`config.mk`:
```
export PLATFORM = asap7
export DESIGN_NAME = instr_fetch_ctrl
export DESIGN_NICKNAME = d
export VERILOG_FILES = /design/src/rtl/instr_fetch_ctrl.sv
export SDC_FILE = /design/constraint.sdc
export NUM_CORES = 1
export LEC_CHECK = 0
export BUFFER_PORTS_ARGS = -buffer_cell BUFx4_ASAP7_75t_R
export CAP_MARGIN = 20
export CORE_ASPECT_RATIO = 1.1
export CORE_MARGIN = 1
export CORE_UTILIZATION = 53
export CORNER = WC
export DETAILED_ROUTE_END_ITERATION = 10
export HOLD_SLACK_MARGIN = 10.0
export PLACE_DENSITY = 0.89
export SYNTH_ARGS = -nofsm -noshare
export SYNTH_HDL_FRONTEND = slang
export SYNTH_SLANG_ARGS = --single-unit
export TNS_END_PERCENT = 50
```
`constraint.sdc`:
```
# times in ps, capacitances in fF
create_clock -name Clock -period 640 [get_ports Clock]
set_input_delay 32 -clock Clock [delete_from_list [all_inputs] [get_ports Clock]]
set_output_delay 32 -clock Clock [all_outputs]
set_load 3 [all_outputs]
```
`src/rtl/instr_fetch_ctrl.sv`:
```
// Fetch control between the R7 program counter and instruction memory:
// issues reads at PC, captures IR, steps or loads the counter, and hands IR to execute.
module instr_fetch_ctrl #(
  parameter int unsigned ADDR_W      = 6,
  parameter int unsigned INSTR_W     = 9,
  parameter int unsigned MEM_LATENCY = 1
) (
  input  logic               Clock,
  input  logic               reset,
  input  logic               run,
  input  logic [ADDR_W-1:0]  PC,
  output logic               PCen,
  output logic               wren,
  output logic [ADDR_W-1:0]  data,
  output logic [ADDR_W-1:0]  mem_addr,
  output logic               mem_rden,
  input  logic [INSTR_W-1:0] mem_q,
  output logic [INSTR_W-1:0] IR,
  output logic               ir_valid,
  input  logic               ir_ready,
  input  logic               branch_req,
  input  logic [ADDR_W-1:0]  branch_target
);

  localparam int unsigned CNT_W = 2;

  localparam logic [2:0] IDLE = 3'd0;
  localparam logic [2:0] REQ  = 3'd1;
  localparam logic [2:0] WAIT = 3'd2;
  localparam logic [2:0] CAP  = 3'd3;
  localparam logic [2:0] HOLD = 3'd4;

  logic [2:0]         state;
  logic [2:0]         state_nxt;
  logic [CNT_W-1:0]   wait_cnt;
  logic [CNT_W-1:0]   wait_cnt_nxt;
  logic [ADDR_W-1:0]  addr_q;
  logic [INSTR_W-1:0] ir_q;
  logic               ir_valid_q;

  // State and wait counter registers
  always_ff @(posedge Clock or posedge reset) begin
    if (reset) begin
      state    <= IDLE;
      wait_cnt <= '0;
    end else begin
      state    <= state_nxt;
      wait_cnt <= wait_cnt_nxt;
    end
  end

  // Next-state logic; WAIT dwells MEM_LATENCY-1 cycles
  always_comb begin
    state_nxt    = state;
    wait_cnt_nxt = wait_cnt;
    case (state)
      IDLE: if (run) state_nxt = REQ;
      REQ: begin
        wait_cnt_nxt = CNT_W'(MEM_LATENCY - 1);
        state_nxt    = (MEM_LATENCY > 1) ? WAIT : CAP;
      end
      WAIT: begin
        wait_cnt_nxt = wait_cnt - CNT_W'(1);
        if (wait_cnt == CNT_W'(1)) state_nxt = CAP;
      end
      CAP:  state_nxt = HOLD;
      HOLD: if (ir_ready) state_nxt = run ? REQ : IDLE;
      default: state_nxt = IDLE;
    endcase
  end

  // Fetch address held through WAIT; instruction register and its valid flag
  always_ff @(posedge Clock or posedge reset) begin
    if (reset) begin
      addr_q     <= '0;
      ir_q       <= '0;
      ir_valid_q <= 1'b0;
    end else begin
      if (state == REQ) addr_q <= PC;
      if (state == CAP) begin
        ir_q       <= mem_q;
        ir_valid_q <= 1'b1;
      end else if (state == HOLD && ir_ready) begin
        ir_valid_q <= 1'b0;
      end
    end
  end

  // PC must be seen in the REQ cycle itself since the counter updates on the edge entering REQ
  assign mem_addr = (state == REQ) ? PC : addr_q;
  assign mem_rden = (state == REQ);
  assign PCen     = (state == CAP);
  assign wren     = (state == HOLD) && ir_ready && branch_req;
  assign data     = wren ? branch_target : '0;
  assign IR       = ir_q;
  assign ir_valid = ir_valid_q;

endmodule
```
# Word level (Yosys, flattened, before mapping)
# Cells that the tools add are included.
dict set report totals {
  ff_bits 21
  input_bits 26
  output_inout_bits 25
  wordCells 30
}
dict set report op_classes {
  n_addsub 1
  n_eq_ne 8
  n_mux 10
  n_reduce_logical 6
}
# op count
set op_table {}
lappend op_table {{3-bit one-hot mux with 5 select lines} 1}
lappend op_table {{6-bit two-way mux} 2}
lappend op_table {{3-bit two-way mux} 3}
lappend op_table {{3-bit by 2-bit equality test with 1-bit output, second input constant} 2}
lappend op_table {{2-bit inequality test, second input constant} 3}
lappend op_table {{2-bit one-hot mux with 2 select lines} 1}
lappend op_table {{2-bit nonzero test} 2}
lappend op_table {{3-bit by 1-bit equality test with 1-bit output, second input constant} 1}
lappend op_table {{3-bit equality test, second input constant} 1}
lappend op_table {{3-bit logical NOT} 1}
lappend op_table {{1-bit two-way mux} 3}
lappend op_table {{3-bit AND reduction} 1}
lappend op_table {{2-bit by 1-bit equality test with 1-bit output, second input constant} 1}
lappend op_table {{1-bit logical AND} 2}
lappend op_table {{2-bit by 1-bit subtractor with 2-bit output, second input constant} 1}

# Depth between registers and ports, before layout
dict set report depth {
  word_depth 4
  depth_mapped 5
}

# Least setup slack after synthesis
# No wires, ideal clock.
dict set report synth_path {
  path_type {register to output}
  startpoint {reg state[0]}
  endpoint {out mem_addr[2]}
  t_arrival_ps 294.8
  required_time_ps 608.0
  path_slack_ps 313.2
  path_stages_with_launch 6
  path_cell_list {DFFASRHQNx1 INVx2 AND3x4 BUFx12f NOR2x1 AO21x1}
}
dict set report synth_via {
  elab_chain_len 2
}
# element line
set synth_rtl {}
lappend synth_rtl {{from (decl)} 33} ;# logic [2:0] state;
lappend synth_rtl {{from (signal assigned)} 47} ;# state <= state_nxt;
lappend synth_rtl {{3-bit by 1-bit equality test with 1-bit output} --}
lappend synth_rtl {{via mem_rden} 16} ;# output logic mem_rden,
lappend synth_rtl {{6-bit two-way mux} 90} ;# assign mem_addr = (state == REQ) ? PC : addr_q;
lappend synth_rtl {{to (decl)} 15} ;# output logic [ADDR_W-1:0] mem_addr,
# The timed path passes the listed nets, and every way through them passes these cells.

# Worst setup path after layout
dict set report layout_path {
  startpoint {reg state[2]}
  endpoint {out data[1]}
}
dict set report layout_via {
  elab_chain_len 4
}
# element line
set layout_rtl {}
lappend layout_rtl {{3-bit equality test} 93} ;# assign wren = (state == HOLD) && ir_ready && branch_req;
lappend layout_rtl {{1-bit logical AND (2 in series)} 93}
lappend layout_rtl {{6-bit two-way mux} 94} ;# assign data = wren ? branch_target : '0;
lappend layout_rtl {{to (decl)} 14} ;# output logic [ADDR_W-1:0] data,
# Every way passes these cells.

==> impl_metrics.toml <==
[run_status]
status = "complete, no violations"

[sta]
max_freq_ghz = 1.87
finalSetupViolCount = 0
final.setup.tns_ps = 0
skew_ps = 7.00
worst_pin_slew_ps = 266
rsz0062_at_grt = "no"
post-route-min-period_ps = 534
relSlewSlack_pct = 16.7
final.period_utilization_pct = 83.4
hold_viol_final = 0
drv_slew = 0
fin_ws_ps = 106

[power]
powerDensity_nw_per_um2 = 8320
p_leak_uw = 0.270
worst_ir_drop_vdd_v = 0.00491

[final_layout]
antennaDiodeCount = 0
multi_input_area_um2 = 6.24
nFillCells = 141
finish.instance_area_um2 = 23.1
drive_gt1_share_pct = 49.4
fin_nets = 205
final-seq-area_um2 = 7.96
area_delta_synth_final_pct = 43.4

[yosys]
syn_area_per_cell_um2 = 0.156
synth_cells = 103
yosysMostFrequentCell = "DFFASRHQNx1"
ys_warn_count = 1
yosys-top-cells-area = "DFFASRHQNx1 49%, AND2x4 6.3%, OA21x2 5.7%"
synthTopCellsByCount = "21 x DFFASRHQNx1, 15 x INVx1, 10 x AO21x1, 9 x OA21x2, 9 x OR3x1"
synth_top_cell_area_share_pct = 49.4
synth_area_um2 = 16.1
yosysTopAreaCell = "DFFASRHQNx1"
synth_flop_cell = "DFFASRHQNx1"
yosysUniqueCellTypes = 26
async_flop_share_pct = 100
ys_ff_latch = 21
ys_seq_area_share_pct = 49.4

[setup_path]
crit_fanout = 14
worst_path_max_delay_cell = "DFFASRHQNx1"
crit_path_end_kind = "primary output"
required_ps = 608
path_class = "reg -> out"
startpoint_type = "register"
crit_chain = "INVx1 -> AND4x1 -> AND2x4 -> BUFx4"
slowest_delay_ps = 136
cp_top_family = "simple AND/OR/NAND/NOR gates"
cp_num_buf_inv = 2
arrival_ps = 502

[clock_network]
ctsResizeCount = 0
cts_made_buffers = 3
path_clk_slew_ps = 54
clk_path_buf_depth = 2
htree_levels = 1
clk_latency_ps = 68
cts.sinks = 21
cts-root-buf = "BUFx2"
cts_tree = "built"

[floorplanning]
dieWidth_um = 7.26
fp.dieH_um = 7.78
rows = 21
top_level_ports = 51
dieArea_um2 = 56.5
core_area_um2 = 29.4
start_util_pct = 54.8

[grt]
grt_overflow = 0
track_usage_pct = 7.22
grt_pass1_wl_um = 518
grt_max_degree = 22
grt_pass1_vias = 1150

[run]
cap_violations = 0

[place]
gp_congestion = 0.528
place_hpwl_um = 265
place_area_um2 = 22.3
io_buffers = 50
dp_slack_ps = 192

[routing]
finalWirelength_um = 324
wl_per_cell_um = 1.47
drtIter0Drc = 16
drc = 0
ant_nets = 0
dr.pass1.iters = 2
via_count = 1191
drt-vias-per-instance = 5.41

[worst_hold_path]
min_path_type = "in -> reg"
metrics by stage:
step                      hold slack (ps)  power [µW]  instances  util, %
after floorplan                      54.0         154        123        -
after global placement               84.1         178        209     75.9
after detailed placement             84.7         179        209     75.9
after CTS                            25.3         193        220     78.6
after global routing                 20.5         199        220     78.6
final                                26.8         192        220     78.6
flip-flops by register name, indices dropped and copies added, names as in the netlist:
| register | count |
|---|---|
| IR | 9 |
| state | 3 |
| ir_valid | 1 |
| addr_q | 6 |
| wait_cnt | 2 |
report_power, final:
| group | internal [µW] | leakage (µW) | switching (µW) |
|---|---|---|---|
| registers | 53.3 | 0.0519 | 10.6 |
| logic | 61.2 | 0.214 | 53.3 |
| clock network | 4.96 | 0.00377 | 8.63 |
| total | 119 | 0.270 | 72.5 |
final timing paths:
| check | slack (ps) | end | startpoint | depth (start not counted) |
|---|---|---|---|---|
| worst max-delay path | 106 | data[1] | state[2] | 4 |
| worst min-delay path | 27 | addr_q[5] | PC[5] | 3 |
| worst max register to register | 278 | IR[6] | state[2] | 4 |
| worst min register to register | 89 | wait_cnt[1] | wait_cnt[1] | 1 |
| max in group asynchronous | 548 | addr_q[0] | reset | 2 |
| min in group asynchronous | 37 | IR[3] | reset | 2 |
final cells by class:
| cell class | count | share of cell area, % |
|---|---|---|
| well taps | 42 | 5.30 |
| tie cells | 21 | 3.97 |
| repair buffers | 57 | 24.3 |
| clock buffers | 4 | 1.26 |
| multi-input cells | 58 | 27.0 |
| inverters | 17 | 3.72 |
| flip-flops and latches | 21 | 34.4 |
what timing repair did:
action | 4_1_cts | 5_1_grt
endpoints found under the hold margin | 8 | 0
hold buffers | 7 | 0
setup buffers | 0 | 0
metal layers:
metal / vias up / GRT usage [%] / wire, µm
M3: 80 / 16.1 / 172
M7: - / 0 / 0
M6: 0 / 0 / 0
M4: 32 / 3.11 / 35
M1: 460 / - / -
M5: 0 / 3.20 / 25
M2: 619 / 12.7 / 91
worst min-delay path, stage by stage:
cell and delay, ps:
BUFx2 23, BUFx4 37, AO21x1 34
layout by cell type, fill, tap and decap left out:
cell,instances
BUFx4,50
DFFASRHQNx1,21
TIEHIx1,21
INVx1,15
BUFx2,11
AO21x1,10
OR3x1,9
OA21x2,9
NOR2x1,7
AND2x4,7
AND2x2,3
OR2x6,2
AO32x1,2
INVx8,1
XOR2x2,1
INVx2,1
OR5x2,1
OAI21x1,1
OA211x2,1
AND3x1,1
AOI21x1,1
AOI22x1,1
AND3x4,1
AND4x1,1
kinds of logic (layout without fill, tap and decap cells):
| logic type | after synthesis | after routing | synth area share, % |
|---|---|---|---|
| compound gates | 25 | 25 | 15.7 |
| xor+xnor | 1 | 1 | 0.995 |
| buf+inv | 23 | 78 | 11.6 |
| flops | 21 | 21 | 49.4 |
| other cells | 1 | 21 | 0.271 |
| simple gates | 32 | 32 | 22.1 |
Note: power is estimated with default switching activity, not from simulation.
